<file path="config.mk">
export PLATFORM = asap7
export DESIGN_NAME = simd_alu_issue_flat
export DESIGN_NICKNAME = d
export VERILOG_FILES = /design/src/rtl/simd_alu_issue_pkg.sv /design/src/rtl/simd_alu_issue_if.sv /design/src/rtl/simd_alu_cmd_fifo.sv /design/src/rtl/simd_alu_issue.sv /design/src/flat_wrapper.sv
export SDC_FILE = /design/constraint.sdc
export NUM_CORES = 2
export LEC_CHECK = 0
export BUFFER_PORTS_ARGS = -buffer_cell BUFx4_ASAP7_75t_R
export CORE_MARGIN = 1.5
export CORE_UTILIZATION = 40
export CORNER = BC
export DETAILED_ROUTE_END_ITERATION = 10
export RECOVER_POWER = 25
export SYNTH_ARGS = -nofsm -noshare
export SYNTH_HDL_FRONTEND = slang
export SYNTH_SLANG_ARGS = --single-unit
</file>
<file path="constraint.sdc">
# times in ps, capacitances in fF
create_clock -name clk -period 300 [get_ports clk]
set_input_delay 90 -clock clk [delete_from_list [all_inputs] [get_ports clk]]
set_output_delay 90 -clock clk [all_outputs]
set_load 1 [all_outputs]
</file>
<file path="src/rtl/simd_alu_issue_pkg.sv">
// Shared types for the SIMD ALU issue stage: opcodes, command record,
// issue FSM states and the add/sub classifier used for flag masking.
package simd_alu_issue_pkg;

  localparam int SIMD_DATA_WIDTH = 256;
  localparam int SIMD_OPC_WIDTH  = 5;
  localparam int ISSUE_TAG_WIDTH = 4;

  typedef logic [SIMD_OPC_WIDTH-1:0] opc_t;

  localparam opc_t OP_ADD8    = 5'd0;
  localparam opc_t OP_ADD16   = 5'd1;
  localparam opc_t OP_ADD32   = 5'd2;
  localparam opc_t OP_S_ADD8  = 5'd3;
  localparam opc_t OP_S_ADD16 = 5'd4;
  localparam opc_t OP_S_ADD32 = 5'd5;
  localparam opc_t OP_SUB8    = 5'd6;
  localparam opc_t OP_SUB16   = 5'd7;
  localparam opc_t OP_SUB32   = 5'd8;
  localparam opc_t OP_S_SUB8  = 5'd9;
  localparam opc_t OP_S_SUB16 = 5'd10;
  localparam opc_t OP_S_SUB32 = 5'd11;
  localparam opc_t OP_AND     = 5'd12;
  localparam opc_t OP_OR      = 5'd13;
  localparam opc_t OP_XOR     = 5'd14;
  localparam opc_t OP_LSL8    = 5'd15;
  localparam opc_t OP_LSR8    = 5'd16;

  typedef struct packed {
    opc_t                       opcode;
    logic [SIMD_DATA_WIDTH-1:0] a;
    logic [SIMD_DATA_WIDTH-1:0] b;
    logic [ISSUE_TAG_WIDTH-1:0] tag;
  } alu_cmd_t;

  typedef enum logic [1:0] {
    IDLE,
    LOAD,
    EXEC
  } issue_state_t;

  function automatic logic is_addsub(input opc_t opc);
    return opc inside {
      OP_ADD8, OP_ADD16, OP_ADD32,
      OP_S_ADD8, OP_S_ADD16, OP_S_ADD32,
      OP_SUB8, OP_SUB16, OP_SUB32,
      OP_S_SUB8, OP_S_SUB16, OP_S_SUB32
    };
  endfunction

endpackage

</file>
<file path="src/rtl/simd_alu_issue_if.sv">
// Command and result valid/ready channels of the issue stage.
// master: command producer / result consumer; slave: issue stage.
interface simd_alu_issue_if #(
  parameter int DW = 256,
  parameter int OW = 5,
  parameter int TW = 4
) ();

  logic          cmd_valid;
  logic          cmd_ready;
  logic [OW-1:0] cmd_opcode;
  logic [DW-1:0] cmd_a;
  logic [DW-1:0] cmd_b;
  logic [TW-1:0] cmd_tag;

  logic            res_valid;
  logic            res_ready;
  logic [DW-1:0]   res_data;
  logic [DW/8-1:0] res_ovf;
  logic [DW/8-1:0] res_udf;
  logic [TW-1:0]   res_tag;

  modport master (
    output cmd_valid, cmd_opcode, cmd_a,
    output cmd_b, cmd_tag, res_ready,
    input  cmd_ready, res_valid, res_data,
    input  res_ovf, res_udf, res_tag
  );

  modport slave (
    input  cmd_valid, cmd_opcode, cmd_a,
    input  cmd_b, cmd_tag, res_ready,
    output cmd_ready, res_valid, res_data,
    output res_ovf, res_udf, res_tag
  );

endinterface

</file>
<file path="src/rtl/simd_alu_cmd_fifo.sv">
// Command FIFO: W-bit entries, D deep (power of two), strict order.
// Ports: clk, rst, push/din, pop/dout, full, empty (from occupancy).
module simd_alu_cmd_fifo #(
  parameter int W = 8,
  parameter int D = 4
) (
  input  logic         clk,
  input  logic         rst,
  input  logic         push,
  input  logic [W-1:0] din,
  input  logic         pop,
  output logic [W-1:0] dout,
  output logic         full,
  output logic         empty
);

  localparam int AW = $clog2(D);

  logic [W-1:0]  mem [D];
  logic [AW-1:0] wr_ptr;
  logic [AW-1:0] rd_ptr;
  logic [AW:0]   count;

  // pointers wrap naturally because D is a power of two
  always_ff @(posedge clk) begin
    if (rst) begin
      wr_ptr <= '0;
      rd_ptr <= '0;
      count  <= '0;
    end else begin
      if (push) wr_ptr <= wr_ptr + 1'b1;
      if (pop)  rd_ptr <= rd_ptr + 1'b1;
      unique case ({push, pop})
        2'b10:   count <= count + 1'b1;
        2'b01:   count <= count - 1'b1;
        default: ;
      endcase
    end
  end

  always_ff @(posedge clk) begin
    if (push) mem[wr_ptr] <= din;
  end

  assign dout  = mem[rd_ptr];
  assign full  = (count == (AW+1)'(D));
  assign empty = (count == '0);

endmodule

</file>
<file path="src/rtl/simd_alu_issue.sv">
// Issue/writeback stage around the SIMD ALU: buffers commands, holds
// operands and opcode across the ALU's two-cycle window, returns results.
// Ports: clk, rst, io (cmd/res channels), alu_* (ALU side), busy,
// done_count (result handshakes, wrapping).
module simd_alu_issue
  import simd_alu_issue_pkg::*;
#(
  parameter int DATA_WIDTH = SIMD_DATA_WIDTH,
  parameter int OPC_WIDTH  = SIMD_OPC_WIDTH,
  parameter int TAG_WIDTH  = ISSUE_TAG_WIDTH,
  parameter int FIFO_DEPTH = 4
) (
  input  logic                    clk,
  input  logic                    rst,
  simd_alu_issue_if.slave         io,
  output logic [DATA_WIDTH-1:0]   alu_a,
  output logic [DATA_WIDTH-1:0]   alu_b,
  output logic [OPC_WIDTH-1:0]    alu_opcode,
  input  logic [DATA_WIDTH-1:0]   alu_out,
  input  logic [DATA_WIDTH/8-1:0] alu_ovf,
  input  logic [DATA_WIDTH/8-1:0] alu_udf,
  output logic                    busy,
  output logic [15:0]             done_count
);

  issue_state_t state;
  issue_state_t state_n;
  alu_cmd_t     op_q;
  alu_cmd_t     fifo_din;
  alu_cmd_t     fifo_dout;
  logic         full;
  logic         empty;
  logic         push;
  logic         pop;
  logic         res_hs;

  logic                    res_valid_q;
  logic [DATA_WIDTH-1:0]   res_data_q;
  logic [DATA_WIDTH/8-1:0] res_ovf_q;
  logic [DATA_WIDTH/8-1:0] res_udf_q;
  logic [TAG_WIDTH-1:0]    res_tag_q;

  assign fifo_din = '{
    opcode: io.cmd_opcode,
    a:      io.cmd_a,
    b:      io.cmd_b,
    tag:    io.cmd_tag
  };

  assign push = io.cmd_valid && !full;

  simd_alu_cmd_fifo #(
    .W ($bits(alu_cmd_t)),
    .D (FIFO_DEPTH)
  ) u_fifo (
    .clk   (clk),
    .rst   (rst),
    .push  (push),
    .din   (fifo_din),
    .pop   (pop),
    .dout  (fifo_dout),
    .full  (full),
    .empty (empty)
  );

  assign res_hs = res_valid_q && io.res_ready;

  // a pop is only allowed when the result slot is free or being drained
  always_comb begin
    state_n = state;
    pop     = 1'b0;
    unique case (state)
      IDLE: begin
        if (!empty && (!res_valid_q || io.res_ready)) begin
          pop     = 1'b1;
          state_n = LOAD;
        end
      end
      LOAD:    state_n = EXEC;
      EXEC:    state_n = IDLE;
      default: state_n = IDLE;
    endcase
  end

  always_ff @(posedge clk) begin
    if (rst) begin
      state       <= IDLE;
      op_q        <= '0;
      res_valid_q <= 1'b0;
      res_data_q  <= '0;
      res_ovf_q   <= '0;
      res_udf_q   <= '0;
      res_tag_q   <= '0;
      done_count  <= '0;
    end else begin
      state <= state_n;
      if (pop) op_q <= fifo_dout;
      if (state == EXEC) begin
        res_valid_q <= 1'b1;
        res_data_q  <= alu_out;
        res_tag_q   <= op_q.tag;
        res_ovf_q   <= is_addsub(op_q.opcode) ? alu_ovf : '0;
        res_udf_q   <= is_addsub(op_q.opcode) ? alu_udf : '0;
      end else if (res_hs) begin
        res_valid_q <= 1'b0;
      end
      if (res_hs) done_count <= done_count + 1'b1;
    end
  end

  // ALU inputs come straight from the op register so they hold between ops
  assign alu_a      = op_q.a;
  assign alu_b      = op_q.b;
  assign alu_opcode = op_q.opcode;

  assign io.cmd_ready = !full;
  assign io.res_valid = res_valid_q;
  assign io.res_data  = res_data_q;
  assign io.res_ovf   = res_ovf_q;
  assign io.res_udf   = res_udf_q;
  assign io.res_tag   = res_tag_q;

  assign busy = (state != IDLE) || !empty;

endmodule

</file>
<file path="src/flat_wrapper.sv">
// flat-port wrapper written by rule: the top's interface ports become plain ports
module simd_alu_issue_flat import simd_alu_issue_pkg::*;
#(
  parameter int DATA_WIDTH = SIMD_DATA_WIDTH,
  parameter int OPC_WIDTH  = SIMD_OPC_WIDTH,
  parameter int TAG_WIDTH  = ISSUE_TAG_WIDTH,
  parameter int FIFO_DEPTH = 4
)
  (clk, rst, alu_a, alu_b, alu_opcode, alu_out, alu_ovf, alu_udf, busy, done_count, io_cmd_valid, io_cmd_opcode, io_cmd_a, io_cmd_b, io_cmd_tag, io_res_ready, io_cmd_ready, io_res_valid, io_res_data, io_res_ovf, io_res_udf, io_res_tag);
  simd_alu_issue_if io_i ();
  input  logic clk;
  input  logic rst;
  output logic [DATA_WIDTH-1:0] alu_a;
  output logic [DATA_WIDTH-1:0] alu_b;
  output logic [OPC_WIDTH-1:0] alu_opcode;
  input  logic [DATA_WIDTH-1:0] alu_out;
  input  logic [DATA_WIDTH/8-1:0] alu_ovf;
  input  logic [DATA_WIDTH/8-1:0] alu_udf;
  output logic busy;
  output logic [15:0] done_count;
  input wire logic [$bits(io_i.cmd_valid)-1:0] io_cmd_valid;
  input wire logic [$bits(io_i.cmd_opcode)-1:0] io_cmd_opcode;
  input wire logic [$bits(io_i.cmd_a)-1:0] io_cmd_a;
  input wire logic [$bits(io_i.cmd_b)-1:0] io_cmd_b;
  input wire logic [$bits(io_i.cmd_tag)-1:0] io_cmd_tag;
  input wire logic [$bits(io_i.res_ready)-1:0] io_res_ready;
  output wire logic [$bits(io_i.cmd_ready)-1:0] io_cmd_ready;
  output wire logic [$bits(io_i.res_valid)-1:0] io_res_valid;
  output wire logic [$bits(io_i.res_data)-1:0] io_res_data;
  output wire logic [$bits(io_i.res_ovf)-1:0] io_res_ovf;
  output wire logic [$bits(io_i.res_udf)-1:0] io_res_udf;
  output wire logic [$bits(io_i.res_tag)-1:0] io_res_tag;
  assign io_i.cmd_valid = io_cmd_valid;
  assign io_i.cmd_opcode = io_cmd_opcode;
  assign io_i.cmd_a = io_cmd_a;
  assign io_i.cmd_b = io_cmd_b;
  assign io_i.cmd_tag = io_cmd_tag;
  assign io_i.res_ready = io_res_ready;
  assign io_cmd_ready = io_i.cmd_ready;
  assign io_res_valid = io_i.res_valid;
  assign io_res_data = io_i.res_data;
  assign io_res_ovf = io_i.res_ovf;
  assign io_res_udf = io_i.res_udf;
  assign io_res_tag = io_i.res_tag;
  simd_alu_issue #(.DATA_WIDTH(DATA_WIDTH), .OPC_WIDTH(OPC_WIDTH), .TAG_WIDTH(TAG_WIDTH), .FIFO_DEPTH(FIFO_DEPTH)) u_core (.clk(clk), .rst(rst), .io(io_i), .alu_a(alu_a), .alu_b(alu_b), .alu_opcode(alu_opcode), .alu_out(alu_out), .alu_ovf(alu_ovf), .alu_udf(alu_udf), .busy(busy), .done_count(done_count));
endmodule
</file>
<file path="asap7_excerpts/config.mk">
# From asap7/config.mk (excerpt)
# A value set with ?= is a default, which the design's own settings replace.
export DONT_USE_CELLS          = *x1p*_ASAP7* *xp*_ASAP7*
export DONT_USE_CELLS          += SDF* ICG*
export IO_PLACER_H             ?= M4
export IO_PLACER_V             ?= M5
export MIN_ROUTING_LAYER       ?= M2
export MIN_CLK_ROUTING_LAYER   ?= M4
export MAX_ROUTING_LAYER       ?= M7
</file>
<file path="asap7_excerpts/tech.lef">
# From asap7/lef/asap7_tech_1x_201209.lef (excerpt)
LAYER M1
  TYPE ROUTING ;
  DIRECTION VERTICAL ;
  PITCH 0.036 ;
  WIDTH 0.018 ;
END M1
LAYER M2
  TYPE ROUTING ;
  DIRECTION HORIZONTAL ;
  WIDTH 0.018 ;
  PITCH 0.045 0.036 ;
END M2
LAYER M3
  TYPE ROUTING ;
  DIRECTION VERTICAL ;
  PITCH 0.036 ;
  WIDTH 0.018 ;
END M3
LAYER M4
  TYPE ROUTING ;
  DIRECTION HORIZONTAL ;
  PITCH 0.048 ;
  WIDTH 0.024 ;
END M4
LAYER M5
  TYPE ROUTING ;
  DIRECTION VERTICAL ;
  PITCH 0.048 ;
  WIDTH 0.024 ;
END M5
LAYER M6
  TYPE ROUTING ;
  DIRECTION HORIZONTAL ;
  PITCH 0.064 ;
  WIDTH 0.032 ;
END M6
LAYER M7
  TYPE ROUTING ;
  DIRECTION VERTICAL ;
  PITCH 0.064 ;
  WIDTH 0.032 ;
  TYPE ROUTING ;
  DIRECTION VERTICAL ;
END M7
# From asap7/lef/asap7sc7p5t_28_R_1x_220121a.lef (excerpt)
SITE asap7sc7p5t
  CLASS CORE ;
  SIZE 0.054 BY 0.270 ;
END asap7sc7p5t
</file>
<file path="asap7_excerpts/setRC.tcl">
# From asap7/setRC.tcl (excerpt)
# kohm/um and fF/um, for estimates until the routed wires are extracted.
set_layer_rc -layer M2 -resistance 4.62311E-02 -capacitance 1.84542E-01
set_layer_rc -layer M3 -resistance 3.63251E-02 -capacitance 1.53955E-01
set_layer_rc -layer M4 -resistance 2.03083E-02 -capacitance 1.89434E-01
set_layer_rc -layer M5 -resistance 1.93005E-02 -capacitance 1.71593E-01
set_layer_rc -layer M6 -resistance 1.18619E-02 -capacitance 1.76146E-01
set_layer_rc -layer M7 -resistance 1.25311E-02 -capacitance 1.47030E-01
set_wire_rc -signal -resistance 3.23151E-02 -capacitance 1.73323E-01
set_wire_rc -clock -resistance 5.13971E-02 -capacitance 1.44549E-01
</file>
<file path="asap7_excerpts/cells.lib">
/* Parts of the Liberty data used for synthesis and timing (excerpt, values as in the source). It
   holds, for a selection of cell families, the type with the most total area after synthesis. It
   also covers part of the worst setup path after layout. Some of that path's arcs have their delay
   table, with only the index points near the path's slews and loads. Of an arc's conditions, only
   those that set its delay on the path are kept. The other tables are samples, cut to their first
   index points. All files have the units and conditions of the first. Everything else is left out.
   */
/* asap7/lib/NLDM/asap7sc7p5t_AO_RVT_FF_nldm_211120.lib.gz */
library (asap7sc7p5t_AO_RVT_FF_nldm_211120) {
  delay_model : table_lookup;
  capacitive_load_unit (1,ff);
  leakage_power_unit : "1pW";
  time_unit : "1ps";
  voltage_unit : "1V";
  nom_temperature : 0;
  nom_voltage : 0.77;
  operating_conditions (PVT_0P77V_0C) {
    process : 1;
    temperature : 0;
    voltage : 0.77;
  }
  cell (AOI21x1_ASAP7_75t_R) {
    area : 0.11664;
    leakage_power () {
      value : 80.7926;
    }
    pin (Y) {
      direction : output;
      function : "(!A1 * !B) + (!A2 * !B)";
      max_capacitance : 23.04;
    }
    pin (A1) {
      direction : input;
      capacitance : 1.23979;
    }
    pin (A2) {
      direction : input;
      capacitance : 1.08977;
    }
    pin (B) {
      direction : input;
      capacitance : 1.24162;
    }
  }
}
/* asap7/lib/NLDM/asap7sc7p5t_INVBUF_RVT_FF_nldm_220122.lib.gz */
library (asap7sc7p5t_INVBUF_RVT_FF_nldm_211120) {
  lu_table_template (delay_template_7x7_x1) {
    variable_1 : input_net_transition;
    variable_2 : total_output_net_capacitance;
  }
  cell (BUFx6f_ASAP7_75t_R) {
    area : 0.1458;
    pin (Y) {
      direction : output;
      function : "A";
      max_capacitance : 184.32;
      timing () {
        related_pin : "A";
        timing_sense : positive_unate;
        timing_type : combinational;
        cell_fall (delay_template_7x7_x1) {
          index_1 ("10, 20, 40, 80, 160");
          index_2 ("23.04, 46.08, 92.16");
          values ( \
            "22.5971, 31.841, 50.0699", \
            "25.6444, 34.9128, 53.1437", \
            "30.38, 39.6808, 57.9089", \
            "37.1106, 46.4456, 64.7215", \
            "46.4533, 55.8543, 74.0139" \
          );
        }
      }
    }
    pin (A) {
      direction : input;
      capacitance : 1.33316;
    }
  }
}
/* asap7/lib/NLDM/asap7sc7p5t_OA_RVT_FF_nldm_211120.lib.gz */
library (asap7sc7p5t_OA_RVT_FF_nldm_211120) {
  lu_table_template (delay_template_7x7_x1) {
    variable_1 : input_net_transition;
    variable_2 : total_output_net_capacitance;
  }
  power_lut_template (power_template_7x7_x1) {
    variable_1 : input_transition_time;
    variable_2 : total_output_net_capacitance;
  }
  cell (OA211x2_ASAP7_75t_R) {
    area : 0.11664;
    leakage_power () {
      value : 109.87;
    }
    pin (Y) {
      direction : output;
      function : "(A1 * B * C) + (A2 * B * C)";
      max_capacitance : 92.16;
      timing () {
        related_pin : "B";
        timing_sense : positive_unate;
        timing_type : combinational;
        when : "(A1 * A2 * C)";
        cell_fall (delay_template_7x7_x1) {
          index_1 ("5, 10");
          index_2 ("1.44, 2.88, 5.76");
          values ( \
            "25.5709, 28.4498, 33.0229", \
            "27.1545, 30.0301, 34.6137" \
          );
        }
      }
      timing () {
        related_pin : "C";
        timing_sense : positive_unate;
        timing_type : combinational;
        when : "(A1 * A2 * B)";
        cell_fall (delay_template_7x7_x1) {
          index_1 ("80, 160");
          index_2 ("1.44, 2.88");
          values ( \
            "51.105, 54.2167", \
            "68.6112, 72.0345" \
          );
        }
      }
      internal_power () {
        related_pin : "C";
        when : "(!A1 * A2 * B)";
        rise_power (power_template_7x7_x1) {
          index_1 ("5, 10");
          index_2 ("1.44, 2.88");
          values ( \
            "0.241871, 0.248194", \
            "0.239628, 0.245737" \
          );
        }
      }
    }
    pin (A1) {
      direction : input;
      capacitance : 0.541166;
    }
    pin (A2) {
      direction : input;
      capacitance : 0.570419;
    }
    pin (B) {
      direction : input;
      capacitance : 0.437017;
    }
    pin (C) {
      direction : input;
      capacitance : 0.447261;
    }
  }
}
/* asap7/lib/NLDM/asap7sc7p5t_SIMPLE_RVT_FF_nldm_211120.lib.gz */
library (asap7sc7p5t_SIMPLE_RVT_FF_nldm_250407) {
  lu_table_template (delay_template_7x7) {
    variable_1 : input_net_transition;
    variable_2 : total_output_net_capacitance;
  }
  cell (OR3x1_ASAP7_75t_R) {
    area : 0.08748;
    cell_leakage_power : 72.8067;
    leakage_power () {
      value : 72.8067;
    }
    pin (Y) {
      direction : output;
      function : "(A) + (B) + (C)";
      max_capacitance : 46.08;
      timing () {
        related_pin : "C";
        timing_sense : positive_unate;
        timing_type : combinational;
        cell_fall (delay_template_7x7) {
          index_1 ("5, 10, 20, 40");
          index_2 ("0.72, 1.44");
          values ( \
            "19.7481, 22.3152", \
            "20.6325, 23.1986", \
            "22.3352, 24.8895", \
            "24.8863, 27.5249" \
          );
        }
      }
    }
    pin (A) {
      direction : input;
      capacitance : 0.653695;
    }
    pin (B) {
      direction : input;
      capacitance : 0.613187;
    }
    pin (C) {
      direction : input;
      capacitance : 0.646268;
    }
  }
}
/* asap7/lib/NLDM/asap7sc7p5t_SEQ_RVT_FF_nldm_220123.lib */
library (asap7sc7p5t_SEQ_RVT_FF_nldm_220123) {
  lu_table_template (delay_template_7x7) {
    variable_1 : input_net_transition;
    variable_2 : total_output_net_capacitance;
  }
  power_lut_template (passive_power_template_7x1) {
    variable_1 : input_transition_time;
  }
  cell (DFFHQNx1_ASAP7_75t_R) {
    area : 0.2916;
    leakage_power () {
      value : 150.698;
    }
    pin (QN) {
      direction : output;
      function : "IQN";
      max_capacitance : 46.08;
    }
    pin (CLK) {
      direction : input;
      capacitance : 0.52201;
      internal_power () {
        when : "(!D * !QN)";
        fall_power (passive_power_template_7x1) {
          index_1 ("5, 10");
          values ( \
            "0.729938, 0.724046" \
          );
        }
      }
    }
    pin (D) {
      direction : input;
      capacitance : 0.62135;
    }
    ff (IQN,IQNN) {
      clocked_on : "CLK";
      next_state : "!D";
    }
  }
  cell (DFFHQNx3_ASAP7_75t_R) {
    area : 0.32076;
    pin (QN) {
      direction : output;
      function : "IQN";
      max_capacitance : 92.16;
      timing () {
        related_pin : "CLK";
        timing_sense : non_unate;
        timing_type : rising_edge;
        cell_fall (delay_template_7x7) {
          index_1 ("10, 20");
          index_2 ("2.88, 5.76, 11.52");
          values ( \
            "50.7415, 56.0784, 64.429", \
            "53.4892, 58.8273, 67.1793" \
          );
        }
      }
    }
    pin (CLK) {
      direction : input;
      capacitance : 0.522174;
    }
    pin (D) {
      direction : input;
      capacitance : 0.621641;
    }
    ff (IQN,IQNN) {
      clocked_on : "CLK";
      next_state : "!D";
    }
  }
}
</file>
-- After elaboration in Yosys (flattened, before gate mapping)
Memory sizes are Yosys's and may differ from the RTL's. A register that Yosys moved wholly into a read port is not among the register bits.
Index checks and enable logic that the tools add are counted.
Widths: inputs -> output; s select.
- flip-flop bits (word level): 350
- bits of input ports: 845
- memories: 1
- bits in writable memories: 2084
- output and inout port bits: 860
- logic and storage cells: 59
- memory list (memory ; depth ; width ; read ports ; clocked after memory_dff ; write ports ; line ; text):
    u_core.u_fifo.mem ; 4 ; 521 ; 1 ; 1 ; 1 ; simd_alu_cmd_fifo.sv:19 ; logic [W-1:0] mem [D];
- eq/ne operators: 17
- add/subtract/negate cells: 5
- reduce and logical (&&, ||, !) cells: 15
- mux-type cells: 11
- operators by type and width (kind ; number):
    $mux 32 ; 2
    $eq 5x3->1 const B ; 4
    $eq 5x4->1 const B ; 4
    $add 16x1->16 const B ; 1
    $reduce_bool 12->1 ; 1
    $eq 5x2->1 const B ; 2
    $mux 1 ; 6
    $pmux 3 s2 ; 1
    $reduce_bool 2->1 ; 3
    $eq 5x1->1 const B ; 1
    $logic_not 5->1 ; 1
    $add 2x1->2 const B ; 2
    $eq 2x1->1 const B ; 2
    $eq 2x2->1 const B ; 2
    $pmux 2 s2 ; 1
    $add 3x1->3 const B ; 1
    $eq 3x3->1 const B ; 1
    $logic_and 1x1->1 ; 3
    $logic_not 1->1 ; 3
    $logic_not 3->1 ; 1
    $sub 3x1->3 const B ; 1
    $logic_not 2->1 ; 1
    $logic_or 1x1->1 ; 2
    $mux 2 ; 1
    $ne 2x1->1 const B ; 1

-- Longest topological paths before layout
- word-level depth: 7
- depth in mapped cells: 8
- depth with buffers taken out: 4

-- Cells and area by module
A second synthesis with hierarchy kept.
- cell total of the unflattened synthesis: 15141
- area, all modules: 1891.974 µm²
- by module, submodules not included (module ; instances ; cells an instance ; area each (µm²) ; seq. area each (µm²)):
    simd_alu_cmd_fifo ; 1 ; 10759 ; 1355.021 ; 610.319
    simd_alu_issue ; 1 ; 4382 ; 536.952 ; 251.942

-- Least setup slack after synthesis
Ideal clock, no wire load.
- path kind: input to register
- start point: input rst
- end point: register u_core.alu_a[0] (netlist name)
- data required time: 289.9 ps
- library setup time: 10.1 ps
- path buffers: 4
- setup slack: 67.3 ps
- data arrival time: 222.6 ps
- cell stages on the path: 6
- cells stage by stage: BUFx2 -> INVx1 -> BUFx2 -> BUFx2 -> BUFx2 -> OA211x2
- RTL lines (item ; line ; text):
    start: declaration ; flat_wrapper.sv:12 ; input logic rst;
No word-level cell between the ends.

-- The excerpt's cells in the synthesized netlist
- cells by type (cell type ; number ; area of all instances (µm²)):
    DFFHQNx1 ; 2955 ; 861.678
    OA211x2 ; 1831 ; 213.568
    AOI21x1 ; 1286 ; 149.999
    OR3x1 ; 1581 ; 138.306
    BUFx6f ; 69 ; 10.060
    other types (27) ; 7071 ; 528.379
    all cells ; 14793 ; 1901.990

-- Slew, load and delay along the final worst setup path
Extracted parasitics: loads include the wires, and delays are computed at the effective capacitance, not at the whole load.
- path kind: register to register
- clock arrival at the launching flip-flop: 101.1 ps
- arcs (cell type ; pins ; edges ; input wire delay (ps) ; input transition (ps) ; fanout ; load capacitance (fF) ; arc delay (ps)):
    DFFHQNx3 ; CLK to QN ; rise to fall ; 0.0 ; 13.1 ; 4 ; 9.29 ; 61.2
    BUFx6f ; A to Y ; fall to fall ; 3.5 ; 37.9 ; 33 ; 35.71 ; 24.4
    BUFx6f ; A to Y ; fall to fall ; 29.1 ; 94.9 ; 52 ; 46.65 ; 35.6
    OA211x2 ; C to Y ; fall to fall ; 43.2 ; 139.0 ; 1 ; 1.18 ; 63.4
    OR3x1 ; C to Y ; fall to fall ; 0.2 ; 14.2 ; 1 ; 0.53 ; 20.7
    OA211x2 ; B to Y ; fall to fall ; 0.0 ; 7.9 ; 1 ; 0.74 ; 25.1
- data arrival time: 407.4 ps
- data required time: 399.7 ps
- setup slack: -7.7 ps

==> impl_metrics.json <==
{
  "clockBufferDepth": 4,
  "synthArstFlopShare_pct": 0,
  "final_cell_mix": "DFFHQNx1, INVx1, OA211x2, BUFx4, OR3x1",
  "crit_type": "reg -> reg",
  "layout_commonest_cell": "DFFHQNx1",
  "seq_area_frac_synth_pct": 45.30,
  "postRouteAntennaNets": 0,
  "max-vdd-ir-drop_v": 0.008671,
  "drt-pass1-iter-count": 6,
  "synth.avg_cell_area_um2": 0.1286,
  "wl_m4_um": 7219,
  "layout-drive-gt1-share_pct": 40.70,
  "grt_pass1_vias": 122676,
  "maxCapViolations": 0,
  "max_slew.worst_pin.slew_ps": 294.8,
  "initial_core_util_pct": 40.25,
  "drt-total-wl_um": 63040,
  "synthCells": 14793,
  "synth_warnings": 1,
  "p_leak_nw": 1402,
  "via_per_inst": 8.330,
  "coreArea_um2": 4725,
  "route.detailed.drc": 0,
  "root_buffer": "BUFx16f",
  "timing.fmax_mhz": 3250,
  "violations": "setup timing",
  "wl_m3_um": 30110,
  "reg2reg_to": "u_core.alu_a[123]$_SDFFE_PP0P_",
  "crit_slowest_cell": "OA211x2",
  "nNetsFinal": 17781,
  "fin_crit_sh_pct": 102.6,
  "antenna_cells": 0,
  "start_kind": "flop",
  "dpl.hpwl_um": 45110,
  "die_w_um": 71.96,
  "synthesis.area_um2": 1902,
  "crit_buf_inv": 2,
  "dieArea_um2": 5178,
  "grt_pass1_wl_um": 87270,
  "die_h_um": 71.96,
  "vias": 148484,
  "syn_nets": 15638,
  "crit_chain": "BUFx6f -> BUFx6f -> OA211x2 -> OR3x1 -> OA211x2",
  "port_buffers": 1704,
  "grt_max_degree": 111,
  "whs_path_depth": 3,
  "setup_viol": 29,
  "fin_crit_ps": 307.7,
  "fp-row-count": 254,
  "ys_seq_elements": 2955,
  "status": "complete, but fails checks",
  "maxSlewViolCount": 0,
  "rsz0062_at_grt": "yes",
  "first_iter_violations": 3442,
  "setup_tns_ps": -62.99,
  "cts_sinks": 2955,
  "ys_types": 32,
  "holdCritStartpoint": "io_cmd_a[250]",
  "cts_buffers": 162,
  "hold_violations": 0,
  "r2r_cells": 5,
  "dp_slack_ps": 3.022,
  "arrival_ps": 407,
  "tritoncts": "built",
  "gp_congestion": 0.6472,
  "path_clk_slew_ps": 18,
  "hold_end": "u_core.u_fifo.mem[0][510]$_DFFE_PP_",
  "grt_overflow": 0,
  "drt-wirelength-per-cell_um": 3.537,
  "p_per_area_nw_per_um2": 24340,
  "cp_top_family": "compound AO/OA/AOI/OAI gates",
  "r2r_slack_ps": -8,
  "slew_headroom_pct": 7.878,
  "wl_m2_um": 22530,
  "setup_ws_ps": -7.697,
  "worst_setup_path_end_kind": "flop",
  "synthFlopType": "DFFHQNx1",
  "io_pins": 1705,
  "gr-usage-all-layers_pct": 13.89,
  "cts.htree.levels": 4,
  "r2r-start": "u_core.u_fifo.rd_ptr[1]$_SDFFE_PP0P_",
  "skew_ps": 12.72,
  "clk_latency_ps": 107,
  "max_stage_delay_ps": 63,
  "worstPathMaxFanout": 52,
  "critPathRequiredTime_ps": 400,
  "syn2layout_area_growth_pct": 17.52,
  "holdCritPathClass": "in -> reg",
  "finish.utilization_pct": 47.30
}
[routing by layer]
metal	vias up	part of all wire, %	track usage (%)
M7	-	0.043	0.04227
M1	53835	-	-
M2	83302	36	30.96
M6	10	0.014	0.01655
M3	9933	48	28.19
M4	1378	11	4.455
M5	26	5.0	4.143
[metrics by stage]
step	instances	hold WS, ps	power, mW	area (um2)
floorplan	14793	41.58	36.99	1902
global placement	16112	44.16	40.02	2039
detailed placement	16112	43.52	40.11	2039
CTS	17817	0.002831	54.47	2235
global route	17826	13.62	55.77	2235
finish	17826	24.89	54.41	2235
[flip-flops by register name (all words and copies together), names as in the netlist]
| name | flops |
|---|---|
| u_core.done_count | 16 |
| u_core.alu_b | 256 |
| u_core.u_fifo.rd_ptr | 2 |
| u_core.state | 2 |
| u_core.op_q | 4 |
| u_core.alu_opcode | 5 |
| u_core.io.res_ovf | 32 |
| u_core.io.res_tag | 4 |
| u_core.u_fifo.count | 3 |
| u_core.io.res_data | 256 |
| u_core.io.res_udf | 32 |
| u_core.io.res_valid | 1 |
| u_core.u_fifo.mem | 2084 |
| u_core.u_fifo.wr_ptr | 2 |
| u_core.alu_a | 256 |
[synth_stat cells, types with 4 or more instances]
library cell     n  share of area (%)
OR5x1            4              0.025
AO31x2           4              0.049
BUFx4f          19               0.12
BUFx6f          69               0.53
AND2x4           5              0.038
NAND2x1       1047                4.8
BUFx3          169               0.78
AO22x1          64               0.44
DFFHQNx1      2955                 45
OR4x1            6              0.032
AND2x2          73               0.34
OR3x1         1581                7.3
AND3x1          17              0.078
BUFx2         1614                6.2
NOR2x1          12              0.055
OA211x2       1831                 11
AO21x1        1298                6.0
AND5x1           5              0.031
OA21x2         802                4.3
INVx1         1914                4.4
AOI21x1       1286                7.9
[final cells by class]
cell class / instances / area, um2
flip-flops and latches: 2955 / 862.0
clock inverters: 42 / 6.503
inverters: 1916 / 84.99
fillers: 23421 / 2490
well taps: 764 / 22.28
clock buffers: 248 / 84.32
repair buffers: 3850 / 363.1
multi-input cells: 8051 / 812.1
[kinds of logic after synthesis]
kind of cell / share of synthesized area [%]
compound gates: 29.92
xor+xnor: 0.02530
buf+inv: 12.02
flops: 45.30
simple gates: 12.73
[what timing repair did]
item	CTS	global route
pin swaps	2	9
gates resized for setup	94	0
setup buffers	26	9
hold buffers	1390	0
endpoints found under the setup margin	73	269
hold endpoints to repair	2224	0
[how the worst max path moves through the flow]
stage | startpoint | end | slack (ps) | cells after the start
floorplan | rst | u_core.alu_a[0]$_SDFFE_PP0P_ | 67 | 6
global placement | io_res_ready | u_core.alu_a[78]$_SDFFE_PP0P_ | 3 | 9
detailed placement | io_res_ready | u_core.alu_a[153]$_SDFFE_PP0P_ | 3 | 7
CTS | u_core.state[0]$_SDFFE_PP0P_ | busy | -36 | 4
global route | u_core.state[1]$_SDFFE_PP0P_ | busy | -26 | 3
finish | u_core.u_fifo.rd_ptr[1]$_SDFFE_PP0P_ | u_core.alu_a[123]$_SDFFE_PP0P_ | -8 | 5
[worst register-to-register path, delay by kind of cell (launching register included)]
kind | cells | stage delay [ps]
flops | 1 | 61
compound gates | 2 | 132
buf+inv | 2 | 93
simple gates | 1 | 21
[power breakdown]
part           switching [mW]  total, mW  internal, mW
registers                2.27       24.1          21.8
clock network            5.72       14.2          8.44
logic                    7.38       16.2          8.78
No activity file was read; power rests on OpenSTA's default activity.
